`config.mk`:
```
export PLATFORM = asap7
export DESIGN_NAME = strobe_log_arbiter_flat
export DESIGN_NICKNAME = d
export VERILOG_FILES = /design/src/rtl/strobe_log_arbiter_if.sv /design/src/rtl/strobe_log_arbiter.sv /design/src/flat_wrapper.sv
export SDC_FILE = /design/constraint.sdc
export NUM_CORES = 1
export LEC_CHECK = 0
export BUFFER_PORTS_ARGS = -buffer_cell BUFx4_ASAP7_75t_R
export CAP_MARGIN = 10
export CORE_ASPECT_RATIO = 0.9
export CORE_MARGIN = 2
export CORE_UTILIZATION = 60
export CORNER = WC
export CTS_CLUSTER_DIAMETER = 8
export DETAILED_ROUTE_END_ITERATION = 6
export PLACE_DENSITY = 0.88
export SLEW_MARGIN = 20
export SYNTH_ARGS = -nofsm -noshare
export SYNTH_HDL_FRONTEND = slang
export SYNTH_SLANG_ARGS = --single-unit
```
`constraint.sdc`:
```
# times in ps, capacitances in fF
create_clock -name clk -period 990 [get_ports clk]
set_input_delay 198 -clock clk [delete_from_list [all_inputs] [get_ports clk]]
set_output_delay 198 -clock clk [all_outputs]
set_load 2 [all_outputs]
```
`src/rtl/strobe_log_arbiter_if.sv`:
```
// ---------------------------------------------------------------------------
// strobe_log_arbiter_if
//
// Purpose : Bundles the strobe inputs, the flush control, the single
//           valid/ready log-sink channel and the status outputs of
//           strobe_log_arbiter into one interface.
//
// Parameters
//   NREQ    number of strobe requesters (2..16)
//   DATA_W  record width
//   CNT_W   drop-counter width (present only with
//           STROBE_LOG_ARBITER_DROP_CNT_EN defined)
//
// Signals
//   stb_i        NREQ         per-requester one-cycle strobe
//   stb_data_i   NREQ*DATA_W  record of requester i at [i*DATA_W +: DATA_W]
//   flush_i      1            synchronous discard of everything pending
//   out_valid_o  1            output record valid
//   out_ready_i  1            sink accepts the output record
//   out_data_o   DATA_W       output record
//   out_src_o    SRC_W        requester index of the output record
//   pending_o    NREQ         FIFO i non-empty
//   drop_o       NREQ         one-cycle pulse: strobe of requester i dropped
//   drop_cnt_o   NREQ*CNT_W   saturating per-requester drop counts
//                             (STROBE_LOG_ARBITER_DROP_CNT_EN only)
//
// Modports
//   master : the requesters and the sink (drive strobes, flush and ready)
//   slave  : the arbiter
// ---------------------------------------------------------------------------
interface strobe_log_arbiter_if #(
  parameter int NREQ   = 4,
  parameter int DATA_W = 32
`ifdef STROBE_LOG_ARBITER_DROP_CNT_EN
  , parameter int CNT_W = 8
`endif
);

  localparam int SRC_W = (NREQ > 1) ? $clog2(NREQ) : 1;

  logic [NREQ-1:0]        stb_i;
  logic [NREQ*DATA_W-1:0] stb_data_i;
  logic                   flush_i;
  logic                   out_valid_o;
  logic                   out_ready_i;
  logic [DATA_W-1:0]      out_data_o;
  logic [SRC_W-1:0]       out_src_o;
  logic [NREQ-1:0]        pending_o;
  logic [NREQ-1:0]        drop_o;
`ifdef STROBE_LOG_ARBITER_DROP_CNT_EN
  logic [NREQ*CNT_W-1:0]  drop_cnt_o;
`endif

  modport master (
    output stb_i, stb_data_i, flush_i, out_ready_i,
    input  out_valid_o, out_data_o, out_src_o, pending_o, drop_o
`ifdef STROBE_LOG_ARBITER_DROP_CNT_EN
    , input drop_cnt_o
`endif
  );

  modport slave (
    input  stb_i, stb_data_i, flush_i, out_ready_i,
    output out_valid_o, out_data_o, out_src_o, pending_o, drop_o
`ifdef STROBE_LOG_ARBITER_DROP_CNT_EN
    , output drop_cnt_o
`endif
  );

endinterface : strobe_log_arbiter_if

```
`src/rtl/strobe_log_arbiter.sv`:
```
// ---------------------------------------------------------------------------
// strobe_log_arbiter
//
// Purpose : Serialises fire-and-forget strobe records from NREQ requesters
//           onto one valid/ready log-sink channel. Every requester owns a
//           small FIFO; a round-robin arbiter pops the next non-empty FIFO
//           into a single output register whenever that register is free or
//           being accepted. A strobe that finds its FIFO full (and not being
//           popped in the same cycle) is dropped and reported on drop_o.
//
// Parameters
//   NREQ        number of requesters, 2..16
//   DATA_W      record width
//   FIFO_DEPTH  entries per requester FIFO, power of two, >= 2
//   CNT_W       drop-counter width (optional feature only)
//
// Ports
//   clk    rising-edge clock
//   rst_n  asynchronous active-low reset
//   bus    strobe_log_arbiter_if.slave: strobes, flush, sink channel,
//          pending/drop status (and drop_cnt_o with the optional feature)
//
// Optional feature
//   Define STROBE_LOG_ARBITER_DROP_CNT_EN to add drop_cnt_o: a per-requester
//   saturating count of drop_o pulses, cleared only by rst_n.
// ---------------------------------------------------------------------------
module strobe_log_arbiter #(
  parameter int NREQ       = 4,
  parameter int DATA_W     = 32,
  parameter int FIFO_DEPTH = 2
`ifdef STROBE_LOG_ARBITER_DROP_CNT_EN
  , parameter int CNT_W    = 8
`endif
) (
  input  logic                   clk,
  input  logic                   rst_n,
  strobe_log_arbiter_if.slave    bus
);

  localparam int SRC_W = (NREQ > 1) ? $clog2(NREQ) : 1;
  localparam int AW    = $clog2(FIFO_DEPTH);

  // ------------------------------------------------------------------------
  // Declarations
  // ------------------------------------------------------------------------
  logic [NREQ-1:0]   w_empty;
  logic [NREQ-1:0]   w_full;
  logic [DATA_W-1:0] w_head [NREQ];

  logic [NREQ-1:0]   w_push;
  logic [NREQ-1:0]   w_pop;
  logic [NREQ-1:0]   w_drop;

  logic              w_load;
  logic              w_grant_vld;
  logic [SRC_W-1:0]  w_grant_idx;

  logic              r_out_valid;
  logic [DATA_W-1:0] r_out_data;
  logic [SRC_W-1:0]  r_out_src;
  logic [SRC_W-1:0]  r_ptr;
  logic [NREQ-1:0]   r_drop;

  // Index k steps after p in the round-robin ring; modulo keeps it correct
  // for requester counts that are not a power of two.
  function automatic logic [SRC_W-1:0] rr_idx(input logic [SRC_W-1:0] p,
                                              input int               k);
    int t;
    t = (int'(p) + k) % NREQ;
    return SRC_W'(t);
  endfunction

  // ------------------------------------------------------------------------
  // Arbitration: first non-empty FIFO scanning ptr+1, ptr+2, ... (wrapping)
  // ------------------------------------------------------------------------
  // The output register may take a new record when it is empty or its
  // current record is being accepted this cycle.
  assign w_load = !r_out_valid || bus.out_ready_i;

  always_comb begin
    // NOTE: every combinational output gets a default first, so no path
    // through the block leaves it unassigned and no latch is inferred.
    w_grant_vld = 1'b0;
    w_grant_idx = '0;
    for (int k = 1; k <= NREQ; k++) begin
      if (!w_grant_vld && !w_empty[rr_idx(r_ptr, k)]) begin
        w_grant_vld = 1'b1;
        w_grant_idx = rr_idx(r_ptr, k);
      end
    end
  end

  // Push/pop/drop qualification. Flush overrides everything: no pop, no
  // push and no drop report for strobes arriving in the flush cycle.
  always_comb begin
    w_pop  = '0;
    w_push = '0;
    w_drop = '0;
    if (!bus.flush_i && w_load && w_grant_vld) begin
      w_pop[w_grant_idx] = 1'b1;
    end
    for (int i = 0; i < NREQ; i++) begin
      if (!bus.flush_i && bus.stb_i[i]) begin
        // A full FIFO that is popped this cycle frees a slot for the push.
        if (!w_full[i] || w_pop[i]) begin
          w_push[i] = 1'b1;
        end else begin
          w_drop[i] = 1'b1;
        end
      end
    end
  end

  // ------------------------------------------------------------------------
  // Per-requester FIFOs (extra MSB on the pointers distinguishes full from
  // empty when the address bits match)
  // ------------------------------------------------------------------------
  for (genvar gi = 0; gi < NREQ; gi++) begin : g_fifo
    logic [DATA_W-1:0] r_mem [FIFO_DEPTH];
    logic [AW:0]       r_wptr;
    logic [AW:0]       r_rptr;

    assign w_empty[gi] = (r_wptr == r_rptr);
    assign w_full[gi]  = (r_wptr[AW] != r_rptr[AW]) &&
                         (r_wptr[AW-1:0] == r_rptr[AW-1:0]);
    assign w_head[gi]  = r_mem[r_rptr[AW-1:0]];

    always_ff @(posedge clk or negedge rst_n) begin
      // NOTE: sequential state uses non-blocking assignments so every
      // register samples the pre-edge values, independent of block order.
      if (!rst_n) begin
        r_wptr <= '0;
        r_rptr <= '0;
      end else if (bus.flush_i) begin
        r_wptr <= '0;
        r_rptr <= '0;
      end else begin
        if (w_push[gi]) r_wptr <= r_wptr + 1'b1;
        if (w_pop[gi])  r_rptr <= r_rptr + 1'b1;
      end
    end

    // NOTE: the storage array has no reset; emptiness is tracked by the
    // pointers alone, so stale contents are never observed and the array
    // can map onto plain flops/RAM without a reset network.
    always_ff @(posedge clk) begin
      if (w_push[gi]) begin
        r_mem[r_wptr[AW-1:0]] <= bus.stb_data_i[gi*DATA_W +: DATA_W];
      end
    end
  end

  // ------------------------------------------------------------------------
  // Output register, round-robin pointer and drop pulse
  // ------------------------------------------------------------------------
  always_ff @(posedge clk or negedge rst_n) begin
    if (!rst_n) begin
      r_out_valid <= 1'b0;
      r_out_data  <= '0;
      r_out_src   <= '0;
      r_ptr       <= SRC_W'(NREQ - 1);   // requester 0 is scanned first
      r_drop      <= '0;
    end else begin
      r_drop <= w_drop;
      if (bus.flush_i) begin
        // Pointer deliberately kept so fairness continues across a flush.
        r_out_valid <= 1'b0;
      end else if (w_load) begin
        if (w_grant_vld) begin
          r_out_valid <= 1'b1;
          r_out_data  <= w_head[w_grant_idx];
          r_out_src   <= w_grant_idx;
          r_ptr       <= w_grant_idx;
        end else begin
          r_out_valid <= 1'b0;
        end
      end
    end
  end

`ifdef STROBE_LOG_ARBITER_DROP_CNT_EN
  // Saturating drop counters; only rst_n clears them, flush does not.
  for (genvar gc = 0; gc < NREQ; gc++) begin : g_drop_cnt
    logic [CNT_W-1:0] r_cnt;

    always_ff @(posedge clk or negedge rst_n) begin
      if (!rst_n) begin
        r_cnt <= '0;
      end else if (r_drop[gc] && (r_cnt != {CNT_W{1'b1}})) begin
        r_cnt <= r_cnt + 1'b1;
      end
    end

    assign bus.drop_cnt_o[gc*CNT_W +: CNT_W] = r_cnt;
  end
`endif

  // ------------------------------------------------------------------------
  // Outputs
  // ------------------------------------------------------------------------
  assign bus.out_valid_o = r_out_valid;
  assign bus.out_data_o  = r_out_data;
  assign bus.out_src_o   = r_out_src;
  assign bus.pending_o   = ~w_empty;
  assign bus.drop_o      = r_drop;

endmodule : strobe_log_arbiter
```
`src/flat_wrapper.sv`:
```
// flat-port wrapper written by rule: the top's interface ports become plain ports
module strobe_log_arbiter_flat 
#(
  parameter int NREQ       = 4,
  parameter int DATA_W     = 32,
  parameter int FIFO_DEPTH = 2

)
  (clk, rst_n, bus_stb_i, bus_stb_data_i, bus_flush_i, bus_out_ready_i, bus_out_valid_o, bus_out_data_o, bus_out_src_o, bus_pending_o, bus_drop_o);
  strobe_log_arbiter_if #(.NREQ(NREQ), .DATA_W(DATA_W)) bus_i ();
  input  logic clk;
  input  logic rst_n;
  input wire logic [$bits(bus_i.stb_i)-1:0] bus_stb_i;
  input wire logic [$bits(bus_i.stb_data_i)-1:0] bus_stb_data_i;
  input wire logic [$bits(bus_i.flush_i)-1:0] bus_flush_i;
  input wire logic [$bits(bus_i.out_ready_i)-1:0] bus_out_ready_i;
  output wire logic [$bits(bus_i.out_valid_o)-1:0] bus_out_valid_o;
  output wire logic [$bits(bus_i.out_data_o)-1:0] bus_out_data_o;
  output wire logic [$bits(bus_i.out_src_o)-1:0] bus_out_src_o;
  output wire logic [$bits(bus_i.pending_o)-1:0] bus_pending_o;
  output wire logic [$bits(bus_i.drop_o)-1:0] bus_drop_o;
  assign bus_i.stb_i = bus_stb_i;
  assign bus_i.stb_data_i = bus_stb_data_i;
  assign bus_i.flush_i = bus_flush_i;
  assign bus_i.out_ready_i = bus_out_ready_i;
  assign bus_out_valid_o = bus_i.out_valid_o;
  assign bus_out_data_o = bus_i.out_data_o;
  assign bus_out_src_o = bus_i.out_src_o;
  assign bus_pending_o = bus_i.pending_o;
  assign bus_drop_o = bus_i.drop_o;
  strobe_log_arbiter #(.NREQ(NREQ), .DATA_W(DATA_W), .FIFO_DEPTH(FIFO_DEPTH)) u_core (.clk(clk), .rst_n(rst_n), .bus(bus_i));
endmodule
```
==> results of run 1 <==
[cell type report]
| class | count | area [um^2] |
|---|---|---|
| clock inverters | 8 | 1.91 |
| inverters | 314 | 13.8 |
| tie cells | 57 | 2.49 |
| fillers | 1852 | 140 |
| well taps | 144 | 4.20 |
| repair buffers | 241 | 26.4 |
| flip-flops and latches | 313 | 96.3 |
| multi-input cells | 1058 | 131 |
| clock buffers | 30 | 7.33 |
[state kept, by name, summed over array words and instances (netlist names)]
name and count:
u_core.g_fifo.r_mem 256, u_core.bus.out_data_o 32, u_core.r_ptr 2, u_core.bus.out_src_o 2, u_core.g_fifo.r_rptr 8, u_core.bus.drop_o 4, u_core.bus.out_valid_o 1, u_core.g_fifo.r_wptr 8
[worst max path at each step]
stage | depth (start not counted) | to | start | slack (ps)
finish | 8 | u_core.g_fifo[3].r_mem[0][23] | u_core.g_fifo[2].r_rptr[0] | 184
global route | 8 | u_core.g_fifo[3].r_mem[0][12] | u_core.g_fifo[2].r_rptr[0] | 175
CTS | 8 | u_core.g_fifo[3].r_mem[0][29] | u_core.g_fifo[2].r_rptr[0] | 205
detailed placement | 7 | u_core.g_fifo[2].r_mem[1][12] | bus_flush_i | 197
global placement | 7 | u_core.g_fifo[2].r_mem[1][25] | bus_flush_i | 204
floorplan | 8 | u_core.g_fifo[3].r_mem[0][22] | bus_flush_i | 405
[logic make-up (layout without fill, tap and decap cells)]
logic type | count (synthesis) | after routing
other | 1 | 57
AND/OR/NAND/NOR | 311 | 311
flip-flops | 313 | 313
AO/OA/AOI/OAI | 731 | 731
buffers and inverters | 529 | 593
XOR/XNOR | 16 | 16
[cells in the final DEF (no fill, tap or decap), types with 7 or more instances in the layout]
cell type,count
AND3x1,27
OA211x2,80
NAND2x1,114
AO211x2,138
DFFHQNx1,256
AOI21x1,7
DFFASRHQNx1,57
BUFx4,178
AO221x1,112
AO21x2,31
XOR2x2,8
BUFx10,9
TIEHIx1,57
OA21x2,257
AO21x1,80
BUFx2,27
AND2x2,37
NOR2x1,18
INVx1,310
OR3x1,7
OAI21x1,8
AND4x1,89
BUFx16f,20
AOI211x1,8
BUFx3,13
[worst register-to-register path, delay by kind of cell (launching register included)]
kind / cells / stage delay, ps
xor+xnor: 1 / 64
buf+inv: 2 / 139
compound gates: 3 / 264
flops: 1 / 155
simple gates: 2 / 158
[per-layer routing]
metal / global-route usage, % / share of wire [%] / vias up
M5: 2.84 / 4.3 / 2
M4: 4.94 / 17 / 212
M1: - / - / 6772
M2: 27.4 / 32 / 9984
M6: 0 / 0 / 0
M3: 22.4 / 46 / 1956
M7: 0 / 0 / -
[stage by stage]
| step | instances | hold slack, ps | cell area (um^2) |
|---|---|---|---|
| 6_report | 2165 | 83.5 | 283 |
| 5_1_grt | 2165 | 85.6 | 283 |
| 2_1_floorplan | 1957 | 77.1 | 261 |
| 4_1_cts | 2145 | 83.5 | 279 |
| 3_3_place_gp | 2103 | 78.9 | 269 |
| 3_5_place_dp | 2107 | 83.6 | 269 |
==> summary.txt, run 1 <==
R2R Setup Slk: 184 ps
CTS Buf Count: 21
most common cell in the netlist: INVx1
maxcap violations: 0
final hold vios: 0
M2 Wirelength: 2.08 mm
chip height: 23.7 um
die area: 612 um^2
routability cong.: 0.620
DR WL/cell: 2.96 um
slowest CP cell: DFFASRHQNx1
post-synthesis xor/xnor area fraction: 1.01%
post-CTS setup buffer count: 0
TritonCTS clock tree: built
FMAX: 1240 MHz
via density per instance: 8.74
RR Startpoint: u_core.g_fifo[2].r_rptr[0]
wire length on M4: 1.11 mm
Synth Warn #: 1
clk_skew: 14.0 ps
Antenna diodes: 0
CP max stage delay: 155 ps
number of global-route vias before repair: 16372
die width: 25.9 um
setup TNS: 0 ps
largest net degree at the start of global routing: 68
pre-CTS worst setup slack: 197 ps
Skew-Pair Late Insertion Delay: 133 ps
total wire length: 6.41 mm
worst hold stages: 1
RSZ-0062 raised after global routing: no
WHS Endpoint: u_core.g_fifo[1].r_mem[0][17]
actual slew at the worst max-slew pin: 262 ps
Core ar.: 423 um^2
sequential share of the synthesized area: 37.3%
Mapped Area: 258 um^2
Residual DRC: 0
DP HPWL: 4.38 mm
Tmin final: 806 ps
max_slew headroom: 18.2%
critical-path cell list: XOR2x2 > OR4x1 > OA21x2 > AND5x1 > BUFx6f > AOI21x1 > BUFx3 > OA21x2
initial DRC count: 667
r2r worst-path depth: 8
CP bufs+invs: 2
total track usage: 11.7%
CTS Sinks: 313
global-route wire length before repair: 9.36 mm
synth top area cells: DFFHQNx1 29%, AO211x2 12%, OA21x2 10%, DFFASRHQNx1 8.4%, AO221x1 6.3%
type of element capturing the critical path: register
Total Nets Final: 2142
Final Core Density: 66.9%
Critical Path Fanout Max: 35
setup slack after layout: 184 ps
GRT overflow: 0
simple-gate portion of the synthesized area: 11.3%
synthesized-area fraction occupied by adder cells: 0%
Worst Min Path Start: u_core.g_fifo[1].r_mem[0][17]
Synth Area per Inst: 0.136 um^2
Post-synth ARST share: 18.2%
io pins: 179
port bufs: 178
most used cell, CP: OA21x2
Reg-to-Reg End: u_core.g_fifo[3].r_mem[0][23]
Hold Crit Class: reg2reg
CP Data Arrival Time: 910 ps
clock-pin slew on the worst setup and hold paths: 22 ps
area growth from synthesis to layout: 9.65%
post-route ant nets: 0
post_cts resized: 0
final setup fails: 0
Final Cycle Share: 81.4%
main flop type after synthesis: DFFHQNx1
Root Driver: BUFx8
Cells after Synth: 1901
critical path launch point type: register
area leader, netlist: DFFHQNx1
delay-heaviest family, CP: compound AO/OA/AOI/OAI gates
level count of the clock H-tree: 1
Starting Density: 61.0%
Worst EP required: 1095 ps
fraction of layout cells with a size suffix above 1: 42.1%
WS Path Type: reg2reg
Compound-Gate Fraction of Synth Area: 38.3%
Commonest cells post-synth: 312 x INVx1, 257 x OA21x2, 256 x DFFHQNx1, 140 x BUFx2, 138 x AO211x2
Synth cell types: 39
WL M3: 2.94 mm
register bit count reported by yosys: 313
largest family of logic cells by synthesized area: compound AO/OA/AOI/OAI gates
DRT Pass-1 Iters: 5
Hold Buf Count CTS: 0
CTS Buffer Depth: 3
fin. max-slew vios: 0
Std-Cell Rows: 72
status: finished clean
routed vias: 18926
Synth top area share: 28.9%
Power of run 1 is not shown: default switching activity piles up to over one toggle a cycle in this logic, so the estimate is an artifact.
==> run 2, diff against run 1 <==
clock period = 820 ps   (was 990 ps; I/O delays follow)
==> run 2 against run 1 <==
Compared with the run above:
- the run now ends with DRC unresolved
- final area decreased by 0.59%
- sequential share of layout area increased by 0.20 points
- maximum frequency increased by 12%
- via count decreased by 1.3%
- non-clock buffer count decreased by 8
- critical endpoint is now u_core.g_fifo[1].r_mem[0][19]
- largest cell class unchanged
==> summary.txt, run 2 (synthesis results as in run 1) <==
maxcap violations: 0
CP max stage delay: 136 ps
fraction of layout cells with a size suffix above 1: 41.9%
type of element capturing the critical path: register
via density per instance: 8.66
post_cts resized: 0
Total Nets Final: 2134
Root Driver: BUFx8
Tmin final: 721 ps
actual slew at the worst max-slew pin: 253 ps
TritonCTS clock tree: built
Core ar.: 423 um^2
slowest CP cell: OA31x2
delay-heaviest family, CP: compound AO/OA/AOI/OAI gates
max_slew headroom: 21.1%
total wire length: 6.29 mm
WS Path Type: reg2reg
RSZ-0062 raised after global routing: no
status: finished, violations left
Skew-Pair Late Insertion Delay: 135 ps
CP bufs+invs: 2
Critical Path Fanout Max: 45
critical-path cell list: XNOR2x1 > AND2x2 > INVx3 > AOI221x1 > OA31x2 > BUFx3 > AND4x1 > AO21x1
setup TNS: 0 ps
die area: 612 um^2
FMAX: 1390 MHz
Antenna diodes: 0
Worst EP required: 921 ps
DR WL/cell: 2.92 um
CTS Buffer Depth: 3
Hold Crit Class: in2async
routed vias: 18676
clk_skew: 15.6 ps
commonest non-fill, non-tap cell in the layout: INVx1
failing checks: DRC
io pins: 179
CTS Sinks: 313
Std-Cell Rows: 72
post-CTS setup buffer count: 0
post-route ant nets: 0
chip height: 23.7 um
CTS Buf Count: 21
max FFs per register: 256
final hold vios: 0
number of global-route vias before repair: 16260
DP HPWL: 4.36 mm
CP Data Arrival Time: 823 ps
final setup fails: 0
Residual DRC: 2
routability cong.: 0.623
M2 Wirelength: 2.08 mm
level count of the clock H-tree: 1
die width: 25.9 um
pre-CTS worst setup slack: 95.7 ps
DRT Pass-1 Iters: 7
port bufs: 178
WL M3: 2.82 mm
global-route wire length before repair: 9.31 mm
clock-pin slew on the worst setup and hold paths: 26 ps
GRT overflow: 0
Hold Buf Count CTS: 0
worst hold margin: 58.3 ps
Starting Density: 61.0%
Final Cycle Share: 88.0%
largest net degree at the start of global routing: 69
total track usage: 11.7%
setup slack after layout: 98.6 ps
fin. max-slew vios: 0
wire length on M4: 1.08 mm
critical path launch point type: register
most frequent cells in the layout: 310 x INVx1, 257 x OA21x2, 256 x DFFHQNx1, 178 x BUFx4, 138 x AO211x2
area growth from synthesis to layout: 9.01%
initial DRC count: 821
-- run 2: cell count changes in the layout (fill, tap and decap cells not counted), sizes merged --
cell,delta
CKINVDC,+1
BUF,-9
-- run 2: metal layers --
| layer | share of wire [%] | vias up | global-route usage [%] |
|---|---|---|---|
| M4 | 17 | 205 | 4.46 |
| M6 | 0 | 0 | 0 |
| M5 | 5.0 | 0 | 3.42 |
| M2 | 33 | 9861 | 27.8 |
| M1 | - | 6754 | - |
| M7 | 0 | - | 0 |
| M3 | 45 | 1856 | 21.8 |
-- run 2: path summary, 6_finish.rpt --
path / startpoint / end / slack, ps / depth (start not counted)
setup / recovery: u_core.g_fifo[3].r_wptr[0] / u_core.g_fifo[1].r_mem[0][19] / 99 / 8
hold / removal: rst_n / u_core.bus.out_data_o[21] / 58 / 1
setup reg to reg: u_core.g_fifo[3].r_wptr[0] / u_core.g_fifo[1].r_mem[0][19] / 99 / 8
hold reg to reg: u_core.g_fifo[1].r_mem[0][17] / u_core.g_fifo[1].r_mem[0][17] / 82 / 1
max in group asynchronous: rst_n / u_core.g_fifo[1].r_rptr[0] / 594 / 2
min in group clk: bus_stb_i[1] / u_core.bus.drop_o[1] / 74 / 2
-- run 2: cell type report --
| type | count | area [um^2] |
|---|---|---|
| well taps | 144 | 4.20 |
| tie cells | 57 | 2.49 |
| inverters | 314 | 13.8 |
| fillers | 1818 | 142 |
| clock buffers | 29 | 8.25 |
| repair buffers | 233 | 23.6 |
| multi-input cells | 1058 | 131 |
| flip-flops and latches | 313 | 96.3 |
| clock inverters | 9 | 2.14 |
-- run 2: stage by stage --
step / instance area, um^2 / utilization, % / std cells
2_1_floorplan: 261 / - / 1957
3_3_place_gp: 270 / 63.8 / 2113
3_5_place_dp: 270 / 63.8 / 2115
4_1_cts: 281 / 66.3 / 2153
5_1_grt: 281 / 66.5 / 2157
6_report: 281 / 66.5 / 2157
-- run 2: worst reg2reg max path, stage by stage, from the launching register on --
cell,delay [ps]
DFFASRHQNx1,124
XNOR2x1,58
AND2x2,49
INVx3,17
AOI221x1,57
OA31x2,136
BUFx3,124
AND4x1,92
AO21x1,30
Power of run 2 is left out for the same reason.
==> run 3, diff against run 2 <==
clock period = 892 ps   (was 820 ps; I/O delays follow)
==> run 3 against run 2 <==
Compared with the run above:
- the run now ends clean
- flip-flop and latch count unchanged
- non-clock buffer count decreased by 3
- final cell count decreased by 0.19%
- hold slack improved by 23 ps
- final area decreased by 0.18%
- via count decreased by 0.70%
- maximum frequency decreased by 0.25%
- clock skew decreased by 2.2 ps
==> summary.txt, run 3 (synthesis results as in run 1) <==
FMAX: 1380 MHz
Core ar.: 423 um^2
level count of the clock H-tree: 1
initial DRC count: 632
global-route wire length before repair: 9.27 mm
chip height: 23.7 um
GR M2 Demand/Resource: 27.8%
RSZ-0062 raised after global routing: no
CTS Sinks: 313
Hold Crit Class: in2async
die area: 612 um^2
post_cts resized: 0
CP Data Arrival Time: 830 ps
total wire length: 6.26 mm
slowest CP cell: BUFx2
Worst Setup SP: u_core.g_fifo[3].r_wptr[0]
status: finished clean
most frequent cells in the layout: 310 x INVx1, 257 x OA21x2, 256 x DFFHQNx1, 178 x BUFx4, 138 x AO211x2
WS Path Type: reg2reg
M3 usage: 21.9%
Root Driver: BUFx8
DRT Pass-1 Iters: 5
RR Startpoint: u_core.g_fifo[3].r_wptr[0]
fin. max-slew vios: 0
max FFs per register: 256
io pins: 179
Starting Density: 61.0%
post-CTS setup buffer count: 0
clk_skew: 13.4 ps
final hold vios: 0
type of element capturing the critical path: register
DR WL/cell: 2.91 um
Worst EP required: 999 ps
clock-pin slew on the worst setup and hold paths: 23 ps
commonest non-fill, non-tap cell in the layout: INVx1
M4 Resource Use GR: 3.86%
Antenna diodes: 0
port bufs: 178
CTS Buf Count: 21
CP max stage delay: 139 ps
DP HPWL: 4.30 mm
setup TNS: 0 ps
critical-path cell list: XOR2x2 > OR4x2 > NAND2x1 > AND3x2 > BUFx2 > AO211x2 > OA21x2
Reg-to-Reg End: u_core.g_fifo[2].r_mem[1][15]
Tmin final: 723 ps
global routing's busiest layer: M2
CP bufs+invs: 1
routed vias: 18545
Skew-Pair Late Insertion Delay: 130 ps
Residual DRC: 0
Hold Buf Count CTS: 0
critical path launch point type: register
Critical Path Fanout Max: 29
R2R Setup Slk: 169 ps
total track usage: 11.6%
via density per instance: 8.61
maxcap violations: 0
Final Cycle Share: 81.1%
area growth from synthesis to layout: 8.81%
actual slew at the worst max-slew pin: 240 ps
Total Nets Final: 2131
max_slew headroom: 25.1%
r2r worst-path depth: 7
TritonCTS clock tree: built
delay-heaviest family, CP: simple AND/OR/NAND/NOR gates
post-route ant nets: 0
number of global-route vias before repair: 16294
GRT overflow: 0
fraction of layout cells with a size suffix above 1: 41.8%
routability cong.: 0.621
largest net degree at the start of global routing: 104
CTS Buffer Depth: 3
Std-Cell Rows: 72
final setup fails: 0
die width: 25.9 um
## run 3: cell types whose count changed in the layout (fill, tap and decap cells not counted), moves of 2 or more
| cell | before | now |
|---|---|---|
| BUFx6f | 6 | 4 |
| CKINVDCx6p67 | 1 | 5 |
| BUFx2 | 30 | 32 |
| BUFx10 | 4 | 0 |
| CKINVDCx10 | 2 | 0 |
| CKINVDCx8 | 1 | 3 |
## run 3: routing by layer
metal | wire, um | share of wire, %
M2 | 2100 | 34
M3 | 2800 | 45
M4 | 1020 | 16
M5 | 330 | 5.3
M6 | 1 | 0.016
M7 | 0 | 0
## run 3: how the worst max path moves through the flow
stage | endpoint | slack [ps] | depth (start not counted)
4_1_cts | u_core.g_fifo[2].r_mem[0][29] | 180 | 7
3_3_place_gp | u_core.g_fifo[2].r_mem[0][13] | 181 | 8
2_1_floorplan | u_core.g_fifo[3].r_mem[0][22] | 327 | 8
6_report | u_core.g_fifo[2].r_mem[1][15] | 169 | 7
5_1_grt | u_core.g_fifo[2].r_mem[1][27] | 158 | 7
3_5_place_dp | u_core.g_fifo[2].r_mem[0][21] | 178 | 8
## run 3: worst register-to-register path, stage by stage (launching register included)
cell and delay [ps]:
DFFASRHQNx1 128, XOR2x2 68, OR4x2 86, NAND2x1 34, AND3x2 116, BUFx2 149, AO211x2 88, OA21x2 33
## run 3: cell type report
| type | count | area, um^2 |
|---|---|---|
| flip-flops and latches | 313 | 96.3 |
| clock buffers | 25 | 7.00 |
| fillers | 1859 | 142 |
| repair buffers | 230 | 23.2 |
| inverters | 314 | 13.8 |
| well taps | 144 | 4.20 |
| clock inverters | 12 | 3.24 |
| tie cells | 57 | 2.49 |
| multi-input cells | 1058 | 131 |
## run 3: through the flow
stage | area (um^2) | util [%] | std cells | setup slack [ps] | hold WS, ps
finish | 281 | 66.4 | 2153 | 169 | 80.9
global route | 281 | 66.4 | 2153 | 158 | 77.1
CTS | 280 | 66.2 | 2151 | 180 | 81.3
detailed placement | 270 | 63.8 | 2114 | 178 | 82.9
global placement | 270 | 63.7 | 2112 | 181 | 79.4
floorplan | 261 | - | 1957 | 327 | 77.1
Power of run 3 is left out for the same reason.
